`src/rtl/hazard_ctrl_pkg.sv`:
```
// Shared types for the pipeline hazard controller: register index, FSM states,
// per-cycle decision priority and the bundle of pipeline-register controls.
package hazard_ctrl_pkg;

  typedef logic [4:0] regbits_t;

  typedef enum logic [1:0] {
    RUN    = 2'd0,
    DWAIT  = 2'd1,
    HALTED = 2'd2
  } hzstate_t;

  // Which rule governs the current cycle, highest priority first.
  typedef enum logic [2:0] {
    PRIO_RESET   = 3'd0,
    PRIO_HALTED  = 3'd1,
    PRIO_DWAIT   = 3'd2,
    PRIO_BRANCH  = 3'd3,
    PRIO_LOADUSE = 3'd4,
    PRIO_IMISS   = 3'd5,
    PRIO_JUMP    = 3'd6,
    PRIO_RUN     = 3'd7
  } hzprio_t;

  typedef struct packed {
    logic pc_en;
    logic imem_ren;
    logic ifid_en;
    logic ifid_flush;
    logic idex_en;
    logic idex_flush;
    logic exmem_en;
    logic exmem_flush;
    logic memwb_en;
  } ctl_t;

  localparam ctl_t CTL_IDLE = '0;
  localparam ctl_t CTL_RUN  = '{pc_en: 1'b1, imem_ren: 1'b1, ifid_en: 1'b1,
                                ifid_flush: 1'b0, idex_en: 1'b1, idex_flush: 1'b0,
                                exmem_en: 1'b1, exmem_flush: 1'b0, memwb_en: 1'b1};

endpackage

```
`src/rtl/hazard_ctrl_if.sv`:
```
// Signals exchanged between the datapath and the hazard controller.
interface hazard_ctrl_if;
  import hazard_ctrl_pkg::*;

  logic     ihit;
  logic     dhit;
  logic     exmem_dREN;
  logic     exmem_dWEN;
  logic     idex_dREN;
  regbits_t idex_rt;
  regbits_t ifid_rs;
  regbits_t ifid_rt;
  logic     ifid_uses_rt;
  logic     ex_branch_taken;
  logic     id_jump;
  logic     memwb_halt;

  logic     pc_en;
  logic     imemREN;
  logic     ifid_en;
  logic     ifid_flush;
  logic     idex_en;
  logic     idex_flush;
  logic     exmem_en;
  logic     exmem_flush;
  logic     memwb_en;
  logic     halt;

  modport ctrl (
    input  ihit, dhit, exmem_dREN, exmem_dWEN, idex_dREN, idex_rt, ifid_rs, ifid_rt,
           ifid_uses_rt, ex_branch_taken, id_jump, memwb_halt,
    output pc_en, imemREN, ifid_en, ifid_flush, idex_en, idex_flush, exmem_en,
           exmem_flush, memwb_en, halt
  );

  modport dp (
    output ihit, dhit, exmem_dREN, exmem_dWEN, idex_dREN, idex_rt, ifid_rs, ifid_rt,
           ifid_uses_rt, ex_branch_taken, id_jump, memwb_halt,
    input  pc_en, imemREN, ifid_en, ifid_flush, idex_en, idex_flush, exmem_en,
           exmem_flush, memwb_en, halt
  );

endinterface

```
`src/rtl/hazard_ctrl_hazard_detect.sv`:
```
// Load-use detector: a load in EX whose destination is read by the ID
// instruction forces one bubble. $0 is hardwired and never creates a hazard.
module hazard_detect
  import hazard_ctrl_pkg::*;
(
  input  logic     idex_dREN,
  input  regbits_t idex_rt,
  input  regbits_t ifid_rs,
  input  regbits_t ifid_rt,
  input  logic     ifid_uses_rt,
  output logic     lu_stall
);

  logic rs_match;
  logic rt_match;

  assign rs_match = (idex_rt == ifid_rs);
  assign rt_match = ifid_uses_rt & (idex_rt == ifid_rt);
  assign lu_stall = idex_dREN & (idex_rt != '0) & (rs_match | rt_match);

endmodule

```
`src/rtl/hazard_ctrl.sv`:
```
// Central 5-stage pipeline controller: stalls, flushes, shared memory port
// arbitration and sticky halt. Define PIPE_STATS_EN to add stall/flush counters.
module hazard_ctrl
  import hazard_ctrl_pkg::*;
#(
  parameter int STALL_CNT_W = 32
) (
  input  logic        CLK,
  input  logic        RST,
  hazard_ctrl_if.ctrl hz
`ifdef PIPE_STATS_EN
  ,
  output logic [STALL_CNT_W-1:0] stall_cnt,
  output logic [STALL_CNT_W-1:0] flush_cnt
`endif
);

  if (STALL_CNT_W < 1) begin : g_bad_width
    $error("hazard_ctrl: STALL_CNT_W must be at least 1");
  end

  hzstate_t state;
  hzstate_t state_nx;
  hzprio_t  prio;
  ctl_t     ctl;
  logic     halt_q;
  logic     lu_stall;
  logic     dreq;
  logic     data_wait;

  hazard_detect u_detect (
    .idex_dREN    (hz.idex_dREN),
    .idex_rt      (hz.idex_rt),
    .ifid_rs      (hz.ifid_rs),
    .ifid_rt      (hz.ifid_rt),
    .ifid_uses_rt (hz.ifid_uses_rt),
    .lu_stall     (lu_stall)
  );

  assign dreq      = hz.exmem_dREN | hz.exmem_dWEN;
  // The data side owns the memory port while waiting, so the whole pipe freezes.
  assign data_wait = (state == DWAIT) | ((state == RUN) & dreq & ~hz.dhit);

  // NOTE: reset is synchronous here, so it lives inside the clocked branch
  // rather than in the sensitivity list; state updates use <= so every
  // register samples the pre-edge values.
  always_ff @(posedge CLK) begin
    if (RST) begin
      state  <= RUN;
      halt_q <= 1'b0;
    end else begin
      state  <= state_nx;
      halt_q <= (state_nx == HALTED);
    end
  end

  // NOTE: every variable assigned in a combinational block gets a default
  // first, so no path can leave it unassigned and infer a latch.
  always_comb begin
    state_nx = state;
    if (hz.memwb_halt) begin
      state_nx = HALTED;
    end else begin
      case (state)
        RUN:     if (dreq && !hz.dhit) state_nx = DWAIT;
        DWAIT:   if (hz.dhit)          state_nx = RUN;
        HALTED:                        state_nx = HALTED;
        default:                       state_nx = RUN;
      endcase
    end
  end

  always_comb begin
    prio = PRIO_RUN;
    if (RST)                     prio = PRIO_RESET;
    else if (state == HALTED)    prio = PRIO_HALTED;
    else if (data_wait)          prio = PRIO_DWAIT;
    else if (hz.ex_branch_taken) prio = PRIO_BRANCH;
    else if (lu_stall)           prio = PRIO_LOADUSE;
    else if (!hz.ihit)           prio = PRIO_IMISS;
    else if (hz.id_jump)         prio = PRIO_JUMP;
  end

  // A flush paired with its enable loads a bubble into that pipeline register.
  always_comb begin
    ctl = CTL_IDLE;
    case (prio)
      PRIO_RESET, PRIO_HALTED, PRIO_DWAIT: ctl = CTL_IDLE;
      PRIO_BRANCH: begin
        ctl            = CTL_RUN;
        ctl.ifid_flush = 1'b1;
        ctl.idex_flush = 1'b1;
      end
      PRIO_LOADUSE: begin
        ctl            = CTL_RUN;
        ctl.pc_en      = 1'b0;
        ctl.ifid_en    = 1'b0;
        ctl.idex_flush = 1'b1;
      end
      PRIO_IMISS: begin
        ctl            = CTL_RUN;
        ctl.pc_en      = 1'b0;
        ctl.ifid_flush = 1'b1;
      end
      PRIO_JUMP: begin
        ctl            = CTL_RUN;
        ctl.pc_en      = hz.ihit;
        ctl.ifid_flush = 1'b1;
      end
      PRIO_RUN: ctl = CTL_RUN;
      default:  ctl = CTL_IDLE;
    endcase
  end

  assign hz.pc_en       = ctl.pc_en;
  assign hz.imemREN     = ctl.imem_ren;
  assign hz.ifid_en     = ctl.ifid_en;
  assign hz.ifid_flush  = ctl.ifid_flush;
  assign hz.idex_en     = ctl.idex_en;
  assign hz.idex_flush  = ctl.idex_flush;
  assign hz.exmem_en    = ctl.exmem_en;
  assign hz.exmem_flush = ctl.exmem_flush;
  assign hz.memwb_en    = ctl.memwb_en;
  assign hz.halt        = halt_q;

`ifdef PIPE_STATS_EN
  logic any_flush;
  assign any_flush = ctl.ifid_flush | ctl.idex_flush | ctl.exmem_flush;

  // Both counters saturate at all-ones instead of wrapping.
  always_ff @(posedge CLK) begin
    if (RST) begin
      stall_cnt <= '0;
      flush_cnt <= '0;
    end else begin
      if (!ctl.pc_en && state != HALTED && !(&stall_cnt))
        stall_cnt <= stall_cnt + STALL_CNT_W'(1);
      if (any_flush && !(&flush_cnt))
        flush_cnt <= flush_cnt + STALL_CNT_W'(1);
    end
  end
`endif

endmodule

```
`src/flat_wrapper.sv`:
```
// flat-port wrapper written by rule: the top's interface ports become plain ports
module hazard_ctrl_flat import hazard_ctrl_pkg::*;
#(
  parameter int STALL_CNT_W = 32
)
  (CLK, RST, hz_ihit, hz_dhit, hz_exmem_dREN, hz_exmem_dWEN, hz_idex_dREN, hz_idex_rt, hz_ifid_rs, hz_ifid_rt, hz_ifid_uses_rt, hz_ex_branch_taken, hz_id_jump, hz_memwb_halt, hz_pc_en, hz_imemREN, hz_ifid_en, hz_ifid_flush, hz_idex_en, hz_idex_flush, hz_exmem_en, hz_exmem_flush, hz_memwb_en, hz_halt);
  hazard_ctrl_if hz_i ();
  input  logic CLK;
  input  logic RST;
  input wire logic [$bits(hz_i.ihit)-1:0] hz_ihit;
  input wire logic [$bits(hz_i.dhit)-1:0] hz_dhit;
  input wire logic [$bits(hz_i.exmem_dREN)-1:0] hz_exmem_dREN;
  input wire logic [$bits(hz_i.exmem_dWEN)-1:0] hz_exmem_dWEN;
  input wire logic [$bits(hz_i.idex_dREN)-1:0] hz_idex_dREN;
  input wire logic [$bits(hz_i.idex_rt)-1:0] hz_idex_rt;
  input wire logic [$bits(hz_i.ifid_rs)-1:0] hz_ifid_rs;
  input wire logic [$bits(hz_i.ifid_rt)-1:0] hz_ifid_rt;
  input wire logic [$bits(hz_i.ifid_uses_rt)-1:0] hz_ifid_uses_rt;
  input wire logic [$bits(hz_i.ex_branch_taken)-1:0] hz_ex_branch_taken;
  input wire logic [$bits(hz_i.id_jump)-1:0] hz_id_jump;
  input wire logic [$bits(hz_i.memwb_halt)-1:0] hz_memwb_halt;
  output wire logic [$bits(hz_i.pc_en)-1:0] hz_pc_en;
  output wire logic [$bits(hz_i.imemREN)-1:0] hz_imemREN;
  output wire logic [$bits(hz_i.ifid_en)-1:0] hz_ifid_en;
  output wire logic [$bits(hz_i.ifid_flush)-1:0] hz_ifid_flush;
  output wire logic [$bits(hz_i.idex_en)-1:0] hz_idex_en;
  output wire logic [$bits(hz_i.idex_flush)-1:0] hz_idex_flush;
  output wire logic [$bits(hz_i.exmem_en)-1:0] hz_exmem_en;
  output wire logic [$bits(hz_i.exmem_flush)-1:0] hz_exmem_flush;
  output wire logic [$bits(hz_i.memwb_en)-1:0] hz_memwb_en;
  output wire logic [$bits(hz_i.halt)-1:0] hz_halt;
  assign hz_i.ihit = hz_ihit;
  assign hz_i.dhit = hz_dhit;
  assign hz_i.exmem_dREN = hz_exmem_dREN;
  assign hz_i.exmem_dWEN = hz_exmem_dWEN;
  assign hz_i.idex_dREN = hz_idex_dREN;
  assign hz_i.idex_rt = hz_idex_rt;
  assign hz_i.ifid_rs = hz_ifid_rs;
  assign hz_i.ifid_rt = hz_ifid_rt;
  assign hz_i.ifid_uses_rt = hz_ifid_uses_rt;
  assign hz_i.ex_branch_taken = hz_ex_branch_taken;
  assign hz_i.id_jump = hz_id_jump;
  assign hz_i.memwb_halt = hz_memwb_halt;
  assign hz_pc_en = hz_i.pc_en;
  assign hz_imemREN = hz_i.imemREN;
  assign hz_ifid_en = hz_i.ifid_en;
  assign hz_ifid_flush = hz_i.ifid_flush;
  assign hz_idex_en = hz_i.idex_en;
  assign hz_idex_flush = hz_i.idex_flush;
  assign hz_exmem_en = hz_i.exmem_en;
  assign hz_exmem_flush = hz_i.exmem_flush;
  assign hz_memwb_en = hz_i.memwb_en;
  assign hz_halt = hz_i.halt;
  hazard_ctrl #(.STALL_CNT_W(STALL_CNT_W)) u_core (.CLK(CLK), .RST(RST), .hz(hz_i));
endmodule
```
`config.mk`:
```
export PLATFORM = asap7
export DESIGN_NAME = hazard_ctrl_flat
export DESIGN_NICKNAME = d
export VERILOG_FILES = /design/src/rtl/hazard_ctrl_pkg.sv /design/src/rtl/hazard_ctrl_if.sv /design/src/rtl/hazard_ctrl_hazard_detect.sv /design/src/rtl/hazard_ctrl.sv /design/src/flat_wrapper.sv
export SDC_FILE = /design/constraint.sdc
export NUM_CORES = 1
export LEC_CHECK = 0
export ABC_CLOCK_PERIOD_IN_PS = 420
export BUFFER_PORTS_ARGS = -buffer_cell BUFx2_ASAP7_75t_R
export CAP_MARGIN = 5
export CORE_AREA = 1 1 5.1 5.3
export CORNER = TC
export DETAILED_ROUTE_END_ITERATION = 10
export DIE_AREA = 0 0 6.1 6.3
export GPL_TIMING_DRIVEN = 0
export PLACE_DENSITY = 0.67
export SYNTH_ARGS = -nofsm -noshare
export SYNTH_HDL_FRONTEND = slang
export SYNTH_SLANG_ARGS = --single-unit
```
`constraint.sdc`:
```
# times in ps, capacitances in fF
create_clock -name CLK -period 420 [get_ports CLK]
set_input_delay 21 -clock CLK [delete_from_list [all_inputs] [get_ports CLK]]
set_output_delay 21 -clock CLK [all_outputs]
set_load 10 [all_outputs]
```
`asap7_excerpts/config.mk`:
```
# From asap7/config.mk (excerpt)
# The design's config.mk overrides what is set with ?=.
export DONT_USE_CELLS          = *x1p*_ASAP7* *xp*_ASAP7*
export DONT_USE_CELLS          += SDF* ICG*
export IO_PLACER_H             ?= M4
export IO_PLACER_V             ?= M5
export PLACE_DENSITY ?= 0.60
export MIN_ROUTING_LAYER       ?= M2
export MIN_CLK_ROUTING_LAYER   ?= M4
export MAX_ROUTING_LAYER       ?= M7
```
`asap7_excerpts/tech.lef`:
```
# From asap7/lef/asap7_tech_1x_201209.lef (excerpt)
LAYER M2
  TYPE ROUTING ;
  DIRECTION HORIZONTAL ;
  WIDTH 0.018 ;
  PITCH 0.045 0.036 ;
END M2
LAYER M3
  TYPE ROUTING ;
  DIRECTION VERTICAL ;
  PITCH 0.036 ;
  WIDTH 0.018 ;
END M3
LAYER M4
  TYPE ROUTING ;
  DIRECTION HORIZONTAL ;
  PITCH 0.048 ;
  WIDTH 0.024 ;
END M4
LAYER M5
  TYPE ROUTING ;
  DIRECTION VERTICAL ;
  PITCH 0.048 ;
  WIDTH 0.024 ;
END M5
LAYER M6
  TYPE ROUTING ;
  DIRECTION HORIZONTAL ;
  PITCH 0.064 ;
  WIDTH 0.032 ;
END M6
LAYER M7
  TYPE ROUTING ;
  DIRECTION VERTICAL ;
  PITCH 0.064 ;
  WIDTH 0.032 ;
  TYPE ROUTING ;
  DIRECTION VERTICAL ;
END M7
# From asap7/lef/asap7sc7p5t_28_R_1x_220121a.lef (excerpt)
SITE asap7sc7p5t
  CLASS CORE ;
  SIZE 0.054 BY 0.270 ;
END asap7sc7p5t
```
`asap7_excerpts/setRC.tcl`:
```
# From asap7/setRC.tcl (excerpt)
# kohm/um and fF/um, for estimates until the routed wires are extracted.
set_layer_rc -layer M2 -resistance 4.62311E-02 -capacitance 1.84542E-01
set_layer_rc -layer M3 -resistance 3.63251E-02 -capacitance 1.53955E-01
set_layer_rc -layer M4 -resistance 2.03083E-02 -capacitance 1.89434E-01
set_layer_rc -layer M5 -resistance 1.93005E-02 -capacitance 1.71593E-01
set_layer_rc -layer M6 -resistance 1.18619E-02 -capacitance 1.76146E-01
set_layer_rc -layer M7 -resistance 1.25311E-02 -capacitance 1.47030E-01
set_wire_rc -signal -resistance 3.23151E-02 -capacitance 1.73323E-01
set_wire_rc -clock -resistance 5.13971E-02 -capacitance 1.44549E-01
```
`asap7_excerpts/cells.lib`:
```
/* Parts of the Liberty data used for synthesis and timing (excerpt, values as in the source). It
   holds, for a selection of cell families, the type with the most total area after synthesis of run
   1. It also covers part of the worst setup path after layout of run 1. Some of that path's arcs
   have their delay table, in full. Of an arc's conditions, only those that set its delay on the
   path are kept. All files have the units and conditions of the first. Other cells, attributes and
   tables are omitted. */
/* asap7/lib/NLDM/asap7sc7p5t_AO_RVT_TT_nldm_211120.lib.gz */
library (asap7sc7p5t_AO_RVT_TT_nldm_211120) {
  delay_model : table_lookup;
  capacitive_load_unit (1,ff);
  leakage_power_unit : "1pW";
  time_unit : "1ps";
  voltage_unit : "1V";
  nom_temperature : 25;
  nom_voltage : 0.7;
  operating_conditions (PVT_0P7V_25C) {
    process : 1;
    temperature : 25;
    voltage : 0.7;
  }
  cell (AO21x1_ASAP7_75t_R) {
    area : 0.08748;
    leakage_power () {
      value : 121.333;
    }
    pin (Y) {
      direction : output;
      function : "(A1 * A2) + (B)";
    }
    pin (A1) {
      direction : input;
      capacitance : 0.556025;
      rise_capacitance : 0.556025;
      fall_capacitance : 0.547479;
    }
    pin (A2) {
      direction : input;
      capacitance : 0.57002;
      rise_capacitance : 0.57002;
      fall_capacitance : 0.56961;
    }
    pin (B) {
      direction : input;
      capacitance : 0.570737;
      rise_capacitance : 0.56451;
      fall_capacitance : 0.570737;
    }
  }
}
/* asap7/lib/NLDM/asap7sc7p5t_INVBUF_RVT_TT_nldm_220122.lib.gz */
library (asap7sc7p5t_INVBUF_RVT_TT_nldm_211120) {
  lu_table_template (delay_template_7x7_x1) {
    variable_1 : input_net_transition;
    variable_2 : total_output_net_capacitance;
  }
  cell (BUFx2_ASAP7_75t_R) {
    area : 0.0729;
    leakage_power () {
      value : 136.426;
    }
    pin (Y) {
      direction : output;
      function : "A";
    }
    pin (A) {
      direction : input;
      capacitance : 0.534279;
      rise_capacitance : 0.534279;
      fall_capacitance : 0.53423;
    }
  }
  cell (BUFx6f_ASAP7_75t_R) {
    area : 0.1458;
    pin (Y) {
      direction : output;
      function : "A";
      timing () {
        related_pin : "A";
        timing_sense : positive_unate;
        timing_type : combinational;
        cell_fall (delay_template_7x7_x1) {
          index_1 ("5, 10, 20, 40, 80, 160, 320");
          index_2 ("2.88, 5.76, 11.52, 23.04, 46.08, 92.16, 184.32");
          values ( \
            "15.8558, 18.1043, 21.8641, 28.5753, 41.4033, 66.7055, 117.228", \
            "17.6858, 19.9362, 23.7036, 30.4251, 43.2495, 68.5685, 119.083", \
            "21.2604, 23.4789, 27.2467, 33.9522, 46.7578, 72.028, 122.543", \
            "27.2737, 29.6023, 33.501, 40.2615, 53.0502, 78.4474, 128.971", \
            "35.5785, 38.1133, 42.1747, 49.1103, 61.9839, 87.2891, 137.748", \
            "46.8189, 49.6562, 54.0969, 61.3466, 74.2953, 99.6163, 150.213", \
            "62.2754, 65.5446, 70.569, 78.3292, 91.6669, 116.761, 167" \
          );
        }
      }
    }
    pin (A) {
      direction : input;
      capacitance : 1.20287;
      rise_capacitance : 1.20169;
      fall_capacitance : 1.20287;
    }
  }
}
/* asap7/lib/NLDM/asap7sc7p5t_OA_RVT_TT_nldm_211120.lib.gz */
library (asap7sc7p5t_OA_RVT_TT_nldm_211120) {
  lu_table_template (delay_template_7x7_x1) {
    variable_1 : input_net_transition;
    variable_2 : total_output_net_capacitance;
  }
  cell (OA211x2_ASAP7_75t_R) {
    area : 0.11664;
    pin (Y) {
      direction : output;
      function : "(A1 * B * C) + (A2 * B * C)";
      timing () {
        related_pin : "C";
        timing_sense : positive_unate;
        timing_type : combinational;
        when : "(A1 * A2 * B)";
        cell_fall (delay_template_7x7_x1) {
          index_1 ("5, 10, 20, 40, 80, 160, 320");
          index_2 ("1.44, 2.88, 5.76, 11.52, 23.04, 46.08, 92.16");
          values ( \
            "37.0058, 41.0607, 47.5157, 58.1901, 77.7215, 115.512, 190.652", \
            "38.6479, 42.7264, 49.1665, 59.8445, 79.4002, 117.215, 192.336", \
            "42.104, 46.1781, 52.5883, 63.3702, 82.926, 120.724, 195.861", \
            "49.774, 53.8421, 60.2916, 71.0875, 90.6308, 128.458, 203.58", \
            "64.0913, 68.2256, 74.6866, 85.4773, 104.973, 142.811, 217.838", \
            "86.499, 91.0953, 98.195, 109.334, 129.061, 166.855, 241.953", \
            "118.42, 123.889, 131.769, 143.737, 163.894, 201.632, 276.585" \
          );
        }
      }
    }
    pin (A1) {
      direction : input;
      capacitance : 0.488092;
      rise_capacitance : 0.483123;
      fall_capacitance : 0.488092;
    }
    pin (A2) {
      direction : input;
      capacitance : 0.516908;
      rise_capacitance : 0.516651;
      fall_capacitance : 0.516908;
    }
    pin (B) {
      direction : input;
      capacitance : 0.393812;
      rise_capacitance : 0.393812;
      fall_capacitance : 0.387549;
    }
    pin (C) {
      direction : input;
      capacitance : 0.404454;
      rise_capacitance : 0.404454;
      fall_capacitance : 0.395856;
    }
  }
  cell (OA21x2_ASAP7_75t_R) {
    area : 0.10206;
    leakage_power () {
      value : 177.822;
    }
    pin (Y) {
      direction : output;
      function : "(A1 * B) + (A2 * B)";
    }
    pin (A1) {
      direction : input;
      capacitance : 0.554684;
      rise_capacitance : 0.547145;
      fall_capacitance : 0.554684;
    }
    pin (A2) {
      direction : input;
      capacitance : 0.584891;
      rise_capacitance : 0.583924;
      fall_capacitance : 0.584891;
    }
    pin (B) {
      direction : input;
      capacitance : 0.572654;
      rise_capacitance : 0.572654;
      fall_capacitance : 0.565111;
    }
  }
}
/* asap7/lib/NLDM/asap7sc7p5t_SEQ_RVT_TT_nldm_220123.lib */
library (asap7sc7p5t_SEQ_RVT_TT_nldm_220123) {
  lu_table_template (delay_template_7x7) {
    variable_1 : input_net_transition;
    variable_2 : total_output_net_capacitance;
  }
  cell (DFFHQNx1_ASAP7_75t_R) {
    area : 0.2916;
    leakage_power () {
      value : 229.737;
    }
    pin (QN) {
      direction : output;
      function : "IQN";
      timing () {
        related_pin : "CLK";
        timing_sense : non_unate;
        timing_type : rising_edge;
        cell_rise (delay_template_7x7) {
          index_1 ("5, 10, 20, 40, 80, 160, 320");
          index_2 ("0.72, 1.44, 2.88, 5.76, 11.52, 23.04, 46.08");
          values ( \
            "46.8856, 51.7585, 59.6949, 73.0025, 96.6372, 142.289, 233.065", \
            "48.6113, 53.4897, 61.4278, 74.7336, 98.3684, 144.016, 234.801", \
            "51.8696, 56.7494, 64.6866, 77.9935, 101.628, 147.28, 238.056", \
            "57.2704, 62.1524, 70.0953, 83.3979, 107.046, 152.682, 243.462", \
            "64.7174, 69.5804, 77.5282, 90.8352, 114.478, 160.117, 250.894", \
            "74.8327, 79.7006, 87.6505, 100.964, 124.6, 170.263, 261.046", \
            "88.0252, 92.9301, 100.866, 114.184, 137.832, 183.475, 274.383" \
          );
        }
      }
    }
    pin (CLK) {
      direction : input;
      capacitance : 0.474736;
      rise_capacitance : 0.474467;
      fall_capacitance : 0.474736;
    }
    pin (D) {
      direction : input;
      capacitance : 0.558822;
      rise_capacitance : 0.558822;
      fall_capacitance : 0.555706;
    }
    ff (IQN,IQNN) {
      clocked_on : "CLK";
      next_state : "!D";
    }
  }
}
/* asap7/lib/NLDM/asap7sc7p5t_SIMPLE_RVT_TT_nldm_211120.lib.gz */
library (asap7sc7p5t_SIMPLE_RVT_TT_nldm_211120) {
  cell (XNOR2x1_ASAP7_75t_R) {
    area : 0.17496;
    leakage_power () {
      value : 232.348;
    }
    pin (Y) {
      direction : output;
      function : "(A * B) + (!A * !B)";
    }
    pin (A) {
      direction : input;
      capacitance : 1.51956;
      rise_capacitance : 1.48636;
      fall_capacitance : 1.51956;
    }
    pin (B) {
      direction : input;
      capacitance : 1.51635;
      rise_capacitance : 1.50544;
      fall_capacitance : 1.51635;
    }
  }
}
```
After elaboration in Yosys (flattened, before gate mapping)
Cells that the tools add are included.
Word-level totals
  ROM bits: 0
  bits in writable memories: 0
  input bits: 26
  output and inout port bits: 10
  bits in latches: 0
  memories: 0
  flip-flop bits (word level): 3
  word-level logic and storage cells: 41
Operators by class
  shift-type cells: 0
  multipliers: 0
  $lt $le $gt $ge: 0
  bitwise operators: 9
  equality and inequality tests: 12
  muxes and demuxes: 12
  divide/modulo/power cells: 0
  add/subtract/negate cells: 0
  reduce and logical (&&, ||, !) cells: 6
Operator list (count)
  $pmux W9 S6: 1
  $mux W3: 6
  $eq A3 B3 Y1 const B: 4
  $eq A5 B5 Y1: 2
  $eq A3 B2 Y1 const B: 2
  $mux W2: 3
  $pmux W2 S3: 1
  $and A1 B1 Y1: 5
  $reduce_bool A5 Y1: 1
  $eq A2 B2 Y1 const B: 2
  $eq A3 B1 Y1 const B: 1
  $logic_not A3 Y1: 1
  $or A1 B1 Y1: 3
  $reduce_or A3 Y1: 1
  $eq A2 B1 Y1 const B: 1
  $logic_not A2 Y1: 1
  $logic_and A1 B1 Y1: 1
  $logic_not A1 Y1: 1
  $mux W1: 1
  $not A1 Y1: 1

Longest topological paths before layout
Gate-level depths: netlist of run 1.
  depth in word-level cells: 12
  gate-level depth with buffers: 6
  gate-level depth less buffers: 5

By module
Synthesis of run 1 repeated with hierarchy kept, for this count alone.
Second synthesis, totals
  cell total of the unflattened synthesis: 42
  area total of the unflattened synthesis: 5.118 sq um
Modules (own cells, without submodules)
  hazard_ctrl: sequential area each 0.583 sq um, cells an instance 27, times used 1, area an instance 2.901 sq um
  hazard_detect: sequential area each 0.000 sq um, cells an instance 15, times used 1, area an instance 2.216 sq um

Worst setup path before layout of run 1
No wires, ideal clock.
  path type: reg2out
  start point: register u_core.hz.halt (netlist name)
  end point: output hz_pc_en
  arrival: 233.3 ps
  buffers on the path: 1
  setup slack: 165.7 ps
  data required time: 399.0 ps
  stages on the path, launching flop included: 6
  cells stage by stage: DFFHQNx1 -> INVx3 -> AO21x1 -> OA211x2 -> BUFx6f -> OA211x2
RTL lines
  end: declaration: line flat_wrapper.sv:22  | output wire logic [$bits(hz_i.pc_en)-1:0] hz_pc_en;

Cells and area after synthesis of run 1, for the excerpt's cell types
Cells by type
  XNOR2x1: count 5, area of all instances 0.875 sq um
  DFFHQNx1: count 2, area of all instances 0.583 sq um
  OA21x2: count 3, area of all instances 0.306 sq um
  BUFx2: count 4, area of all instances 0.292 sq um
  AO21x1: count 3, area of all instances 0.262 sq um
  OA211x2: count 2, area of all instances 0.233 sq um
  BUFx6f: count 1, area of all instances 0.146 sq um
  types not in the excerpt (15): count 23, area of all instances 2.318 sq um
  all cells: count 43, area of all instances 5.016 sq um

Cell delays on the worst setup path of the routed design of run 1
Loads are pin plus wire capacitance. Wire resistance can move a delay away from a plain table lookup.
Start of the path
  path type: reg2out
  clock arrival at the launching flip-flop: 32.9 ps
Arcs
  DFFHQNx1: timing arc CLK to QN, transitions rise to rise, input wire delay 0.0 ps, input slew 7.1 ps, fanout 2, load capacitance 2.38 fF, arc delay 57.6 ps
  INVx3: timing arc A to Y, transitions rise to fall, input wire delay 0.1 ps, input slew 33.2 ps, fanout 3, load capacitance 1.98 fF, arc delay 11.1 ps
  AO21x1: timing arc B to Y, transitions fall to fall, input wire delay 0.2 ps, input slew 12.4 ps, fanout 2, load capacitance 1.24 fF, arc delay 24.8 ps
  OA211x2: timing arc C to Y, transitions fall to fall, input wire delay 0.1 ps, input slew 13.6 ps, fanout 1, load capacitance 1.31 fF, arc delay 39.5 ps
  BUFx6f: timing arc A to Y, transitions fall to fall, input wire delay 0.1 ps, input slew 14.8 ps, fanout 8, load capacitance 4.52 fF, arc delay 20.5 ps
  OA211x2: timing arc C to Y, transitions fall to fall, input wire delay 0.5 ps, input slew 10.4 ps, fanout 1, load capacitance 0.60 fF, arc delay 36.4 ps
  BUFx2: timing arc A to Y, transitions fall to fall, input wire delay 0.0 ps, input slew 12.6 ps, fanout 1, load capacitance 10.18 fF, arc delay 36.3 ps
End of the path
  arrival: 261.0 ps
  data required time: 399.0 ps
  setup slack: 138.0 ps

==> results of run 1 <==
kinds of logic after synthesis:
family / after synthesis
compound gates: 11
xor+xnor: 10
buf+inv: 11
flops: 2
other cells: 1
simple gates: 8
final timing paths:
path / start / to / cells after the start
hold / removal: RST / u_core.state[0] / 3
hold reg to reg: u_core.state[0] / u_core.hz.halt / 2
setup reg to reg: u_core.hz.halt / u_core.state[0] / 4
setup / recovery: u_core.hz.halt / hz_pc_en / 6
per-layer routing:
metal,vias to the layer above,part of all wire,global-route usage
M1,208,-,-
M5,0,0.23,0.0577
M3,42,0.32,0.0521
M2,220,0.25,0.0594
M4,23,0.19,0.0287
M7,-,0,0
M6,0,0,0
report_power, final:
part	switching, mW	total [mW]	internal [mW]
clock network	0.00298	0.0101	0.00711
registers	0.000233	0.00622	0.00599
logic	0.0139	0.0255	0.0115
total	0.0172	0.0418	0.0246
stage by stage:
step	area, sq um	std cells	setup slack, ps	hold WS (ps)
floorplan	5.02	43	166	28.3
finish	8.59	110	138	11.7
global route	8.59	110	131	11.8
global placement	8.37	107	174	46.0
detailed placement	8.37	107	173	46.6
CTS	8.59	110	137	12.2
cell usage after synthesis:
cell type  number  area, sq um
XNOR2x2         5        0.802
AND3x1          1       0.0875
INVx2           1       0.0583
NAND2x1         1       0.0875
DFFHQNx1        2        0.583
XNOR2x1         5        0.875
AND4x1          1        0.102
OA21x2          3        0.306
TIELOx1         1       0.0437
AND2x2          2        0.175
OR4x1           1        0.102
OR2x2           1       0.0875
INVx1           4        0.175
AO21x1          3        0.262
BUFx2           4        0.292
INVx3           1       0.0729
OR4x2           1        0.117
OA211x2         2        0.233
AOI22x1         1        0.146
BUFx6f          1        0.146
OAI21x1         1        0.117
AO33x2          1        0.146
placed cells by master, fill, tap and decap left out, types with 2 or more instances in the layout:
| cell | instances |
|---|---|
| AND2x2 | 2 |
| OA211x2 | 2 |
| BUFx2 | 41 |
| OA21x2 | 3 |
| XNOR2x1 | 5 |
| AO21x1 | 3 |
| INVx1 | 4 |
| XNOR2x2 | 5 |
| DFFHQNx1 | 2 |
worst reg2reg max path: cells and delay by family (launching register included):
kind	cells	stage delay (ps)
AO/OA/AOI/OAI	1	25
buffers and inverters	2	21
flip-flops	1	58
AND/OR/NAND/NOR	1	38
registers in the layout, summed over array words and instances (netlist names):
| name | flops |
|---|---|
| u_core.hz.halt | 1 |
| u_core.state | 1 |
cell type report:
type,instances,area [sq um],share of cell area
inverters,6,0.306,0.0357
tie cells,1,0.0437,0.00509
repair buffers,34,2.48,0.289
multi-input cells,29,3.65,0.424
flip-flops and latches,2,0.583,0.0679
clock buffers,3,0.219,0.0255
plain buffers,5,0.437,0.0509
well taps,30,0.875,0.102
==> summary.txt, run 1 <==
Timing
  • Highest clock rate: 3550 MHz
  • RSZ-0062 raised after global routing: false
  • Final slew viol count: 0
  • Worst slew pin tran: just over 50 ps
  • Final setup viols: 0
  • Post-Route Skew: slightly above 1 ps
  • Crit path time final: 282 ps
  • Relative slew slack: 0.842
  • Endpoints failing hold: 0
  • Fin crit share: 0.671
  • Setup TNS: 0 ps

Routing
  • Pre-Repair DR Iteration Count: 2
  • Drt first-iter violations: 1
  • Vias per cell: 4.48
  • M3 routed WL: 38 um
  • DR DRC count: 0
  • Via count: 493
  • DRT antenna net count: 0
  • Routed wire length per instance: 1.07 um
  • M4 routed WL: ~22 um
  • M2 wire length: roughly 30 um
  • Total Wirelength: about 120 um

Yosys
  • Mapped Area: approximately 5.0 sq um
  • Count of different cell masters after synthesis: 22
  • Seq/Total Area, Yosys: 0.116
  • Syn Nets: 69
  • Syn avg cell area: approximately 0.12 sq um
  • Synthesis-stage register bit count: 2
  • Compound-gate portion of the synthesized area: 0.241
  • Simple-gate share of the synthesized area: 0.151
  • Synth warn: 1
  • XOR/XNOR Fraction of Synth Area: 0.334
  • Post-Syn Instances: 43
  • Adder-cell area share of the yosys netlist: 0
  • Largest family of logic cells by synthesized area: XOR/XNOR gates

Clock tree
  • Setup Buffers After CTS: 0
  • CTS-repair resized insts: 0
  • CTS buffer count: 3
  • CTS tree: built
  • H-tree levels: 1
  • Max Buffers Root-to-Sink: 2
  • Clk Latency, worst-skew pair: between 30 and 40 ps
  • Post-cts hold buffer count: 0
  • Worst-path clk slew: 7 ps
  • CTS root buf: BUFx2
  • CTS sink count: 2

Worst setup path
  • Top cell family by delay on the critical path: compound AO/OA/AOI/OAI gates
  • Req. time, crit path: 399 ps
  • CP Capture Type: primary output
  • Worst setup SP type: register
  • Critical path cell sequence: INVx3 > AO21x1 > OA211x2 > BUFx6f > OA211x2 > BUFx2
  • Critical path class: register to primary output
  • Crit-path max cell delay: between 50 and 60 ps
  • Reg2Reg Setup Slack: 264 ps
  • Most frequent CP cell: OA211x2
  • Worst EP arrival: 261 ps
  • CP max-delay cell: DFFHQNx1
  • Crit Path Max Fanout: 8
  • Buf/Inv on CP: 3

Global route
  • Grt ovf: 0
  • Largest net degree at the start of global routing: 9
  • Vias in the first global route: roughly 560
  • First-pass GRT wire length: roughly 190 um
  • Tot GR Track Use: 0.0385

Cells and area
  • Layout fillers: between 100 and 150
  • Fraction of layout cells with a size suffix above 1: 0.738
  • Core Util, Final: 0.524
  • Layout area overhead: 71.2%
  • Nets: about 110
  • Diode count: 0

Hold path
  • HP Class: input pin to register

Floorplanning
  • Die W: 6.10 um
  • Core region area: about 16 sq um
  • Die Area: approximately 38 sq um
  • Placement row count: 15
  • IO Pins: 36
  • Initial Util: 0.306
  • Die Ht: between 6 and 7 um

Pwr
  • Pwr Density: 4860 mW/mm^2
  • Pleak: between 6 and 7 nW
  • Max VDD drop: 0.00132 V
  • Overall power: roughly 0.042 mW

Run
  • Total of max-cap violations: 0

Run status
  • Outcome: finished, final reports clean

Placement
  • Gpl congestion: approximately 0.48
  • Port Buffers: 34
  • Detailed Place HPWL: ~110 um
No activity file was read; power rests on OpenSTA's default activity.
==> run 2: changes to the inputs <==
--- a/config.mk
+++ b/config.mk
@@ -5,7 +5,7 @@
 export SDC_FILE = /design/constraint.sdc
 export NUM_CORES = 1
 export LEC_CHECK = 0
-export ABC_CLOCK_PERIOD_IN_PS = 420
+export ABC_CLOCK_PERIOD_IN_PS = 280
 export BUFFER_PORTS_ARGS = -buffer_cell BUFx2_ASAP7_75t_R
 export CAP_MARGIN = 5
 export CORE_AREA = 1 1 5.1 5.3
==> constraint.sdc (replaced) <==
# times in ps, capacitances in fF
create_clock -name CLK -period 280 [get_ports CLK]
set_input_delay 14 -clock CLK [delete_from_list [all_inputs] [get_ports CLK]]
set_output_delay 14 -clock CLK [all_outputs]
set_load 10 [all_outputs]
==> run 2 against run 1 <==
Net effect: worst setup slack got worse by 130 ps; cell count unchanged; worst hold slack worse by 7.0 ps; largest cell class unchanged.
==> summary.txt, run 2 (synthesized netlist as in run 1, its figures left out) <==
Pwr
  • Share of total power in combinational logic: 0.610 (about the same)
  • Pleak: 7.00 nW (+0.67%)
  • Internal power: 0.0370 mW (+51%)
  • Max VDD drop: 0.00198 V (+50%)
  • Clk pwr share: 0.241 (about the same)
  • Switching Fraction: 0.410 (-0.000691)
  • Switching Power: 0.0257 mW (+50%)
  • Reg power frac: 0.149 (about the same)
  • Pwr Density: 7300 mW/mm^2 (+50%)

Worst setup path
  • Crit Path Max Fanout: 8 (unchanged)
  • Reg2Reg Setup Slack: 124 ps (-140 ps)
  • Buf/Inv on CP: 3 (unchanged)
  • Req. time, crit path: 266 ps (-133 ps)
  • Critical path cell sequence: INVx3 > AO21x1 > OA211x2 > BUFx6f > OA211x2 > BUFx3
  • Crit-path max cell delay: 58 ps (about the same)
  • CP Capture Type: primary output
  • CP max-delay cell: DFFHQNx1
  • CP Depth: 6 (unchanged)
  • Worst setup SP type: register
  • Depth of the most critical reg-to-reg path: 4 (unchanged)
  • Critical path class: register to primary output
  • Most frequent CP cell: OA211x2
  • Top cell family by delay on the critical path: compound AO/OA/AOI/OAI gates
  • Worst EP arrival: 255 ps (-6 ps)

Clock tree
  • Post-cts hold buffer count: 0 (unchanged)
  • CTS buffer count: 3 (unchanged)
  • CTS-repair resized insts: 0 (unchanged)
  • Clk Latency, worst-skew pair: 33 ps (about the same)
  • CTS tree: built
  • CTS root buf: BUFx2
  • Worst-path clk slew: 7 ps (about the same)
  • Setup Buffers After CTS: 0 (unchanged)
  • Max Buffers Root-to-Sink: 2 (unchanged)
  • H-tree levels: 1 (unchanged)
  • CTS sink count: 2 (unchanged)

Global route
  • Largest net degree at the start of global routing: 9 (unchanged)
  • Tot GR Track Use: 0.0385 (unchanged)
  • Grt ovf: 0 (unchanged)
  • First-pass GRT wire length: 185 um (unchanged)
  • Vias in the first global route: 564 (unchanged)

Floorplanning
  • Core region area: 16.4 sq um (unchanged)
  • IO Pins: 36 (unchanged)
  • Placement row count: 15 (unchanged)
  • Die Area: 38.4 sq um (unchanged)
  • Die W: 6.10 um (unchanged)
  • Die Ht: 6.30 um (unchanged)
  • Initial Util: 0.306 (unchanged)

Timing
  • Relative slew slack: 0.842 (unchanged)
  • Final setup viols: 0 (unchanged)
  • Setup TNS: 0 ps (unchanged)
  • Fin crit share: 0.960
  • Endpoints failing hold: 0 (unchanged)
  • RSZ-0062 raised after global routing: false
  • Final slew viol count: 0 (unchanged)
  • Crit path time final: between 200 and 300 ps
  • Hold Slack: 4.71 ps (-7.00 ps)
  • Highest clock rate: approximately 3700 MHz
  • Post-Route Skew: 1.03 ps (unchanged)
  • Worst slew pin tran: 50.5 ps (unchanged)

Routing
  • Total Wirelength: 118 um (unchanged)
  • Vias per cell: 4.48 (unchanged)
  • Routed wire length per instance: 1.07 um (unchanged)
  • DRT antenna net count: 0 (unchanged)
  • Via count: 493 (unchanged)
  • DR DRC count: 0 (unchanged)
  • Pre-Repair DR Iteration Count: 2 (unchanged)
  • Drt first-iter violations: 1 (unchanged)

Run
  • Total of max-cap violations: 0 (unchanged)

Placement
  • Gpl congestion: 0.477 (unchanged)
  • Detailed Place HPWL: 114 um (unchanged)
  • Port Buffers: 34 (unchanged)

Cells and area
  • Layout fillers: 105 (-0.94%)
  • Fraction of layout cells with a size suffix above 1: 0.738 (unchanged)
  • Layout area overhead: 71.5%
  • Nets: 108 (unchanged)
  • Most frequent cells in the layout: BUFx2, XNOR2x1, XNOR2x2
  • Diode count: 0 (unchanged)
  • Commonest non-fill, non-tap cell in the layout: BUFx2
  • Core Util, Final: 0.524 (+0.000888)

Run status
  • Outcome: finished, final reports clean

Hold path
  • HP Class: input pin to register
  • Hold-critical path depth: 3 (unchanged)
## run 2: path summary, 6_finish.rpt
path	to	startpoint
setup / recovery	hz_pc_en	u_core.hz.halt
hold reg to reg	u_core.hz.halt	u_core.state[0]
setup reg to reg	u_core.state[0]	u_core.hz.halt
hold / removal	u_core.state[0]	RST
## run 2: worst register-to-register path: cells and delay by family (launching register included)
| kind | cells | stage delay (ps) |
|---|---|---|
| compound gates | 1 | 25 |
| buf+inv | 2 | 21 |
| flops | 1 | 58 |
| simple gates | 1 | 38 |
## run 2: per-stage QoR
| stage | power, mW | instances | instance area, sq um | worst slack (ps) |
|---|---|---|---|---|
| after detailed placement | 0.0478 | 107 | 8.37 | 39.6 |
| after floorplan | 0.0356 | 43 | 5.02 | 32.7 |
| after global placement | 0.0477 | 107 | 8.37 | 41.2 |
| final | 0.0628 | 110 | 8.60 | 11.1 |
| after global routing | 0.0646 | 110 | 8.60 | 4.18 |
| after CTS | 0.0629 | 110 | 8.59 | 4.11 |
## run 2: cell type report
class	instances	area, sq um	area share
clock buffer	3	0.219	0.0254
buffer	5	0.437	0.0508
timing repair buffer	34	2.49	0.290
inverter	6	0.306	0.0356
sequential	2	0.583	0.0678
multi-input combinational	29	3.65	0.424
tie	1	0.0437	0.00508
tap	30	0.875	0.102
## run 2: power groups by stage
| stage | logic (mW) | registers [mW] | clock network (mW) |
|---|---|---|---|
| finish | 0.0383 | 0.00933 | 0.0151 |
| global route | 0.0396 | 0.00936 | 0.0157 |
| CTS | 0.0384 | 0.00934 | 0.0151 |
| detailed placement | 0.0384 | 0.00947 | 0 |
| global placement | 0.0382 | 0.00945 | 0 |
| floorplan | 0.0262 | 0.00943 | 0 |
## run 2: per-layer routing
layer	part of all wire	wire (um)	up-vias	track usage
M1	-	-	208	-
M2	0.25	30	220	0.0594
M3	0.32	38	42	0.0521
M4	0.19	22	23	0.0287
M5	0.23	27	0	0.0577
M6	0	0	0	0
M7	0	0	-	0
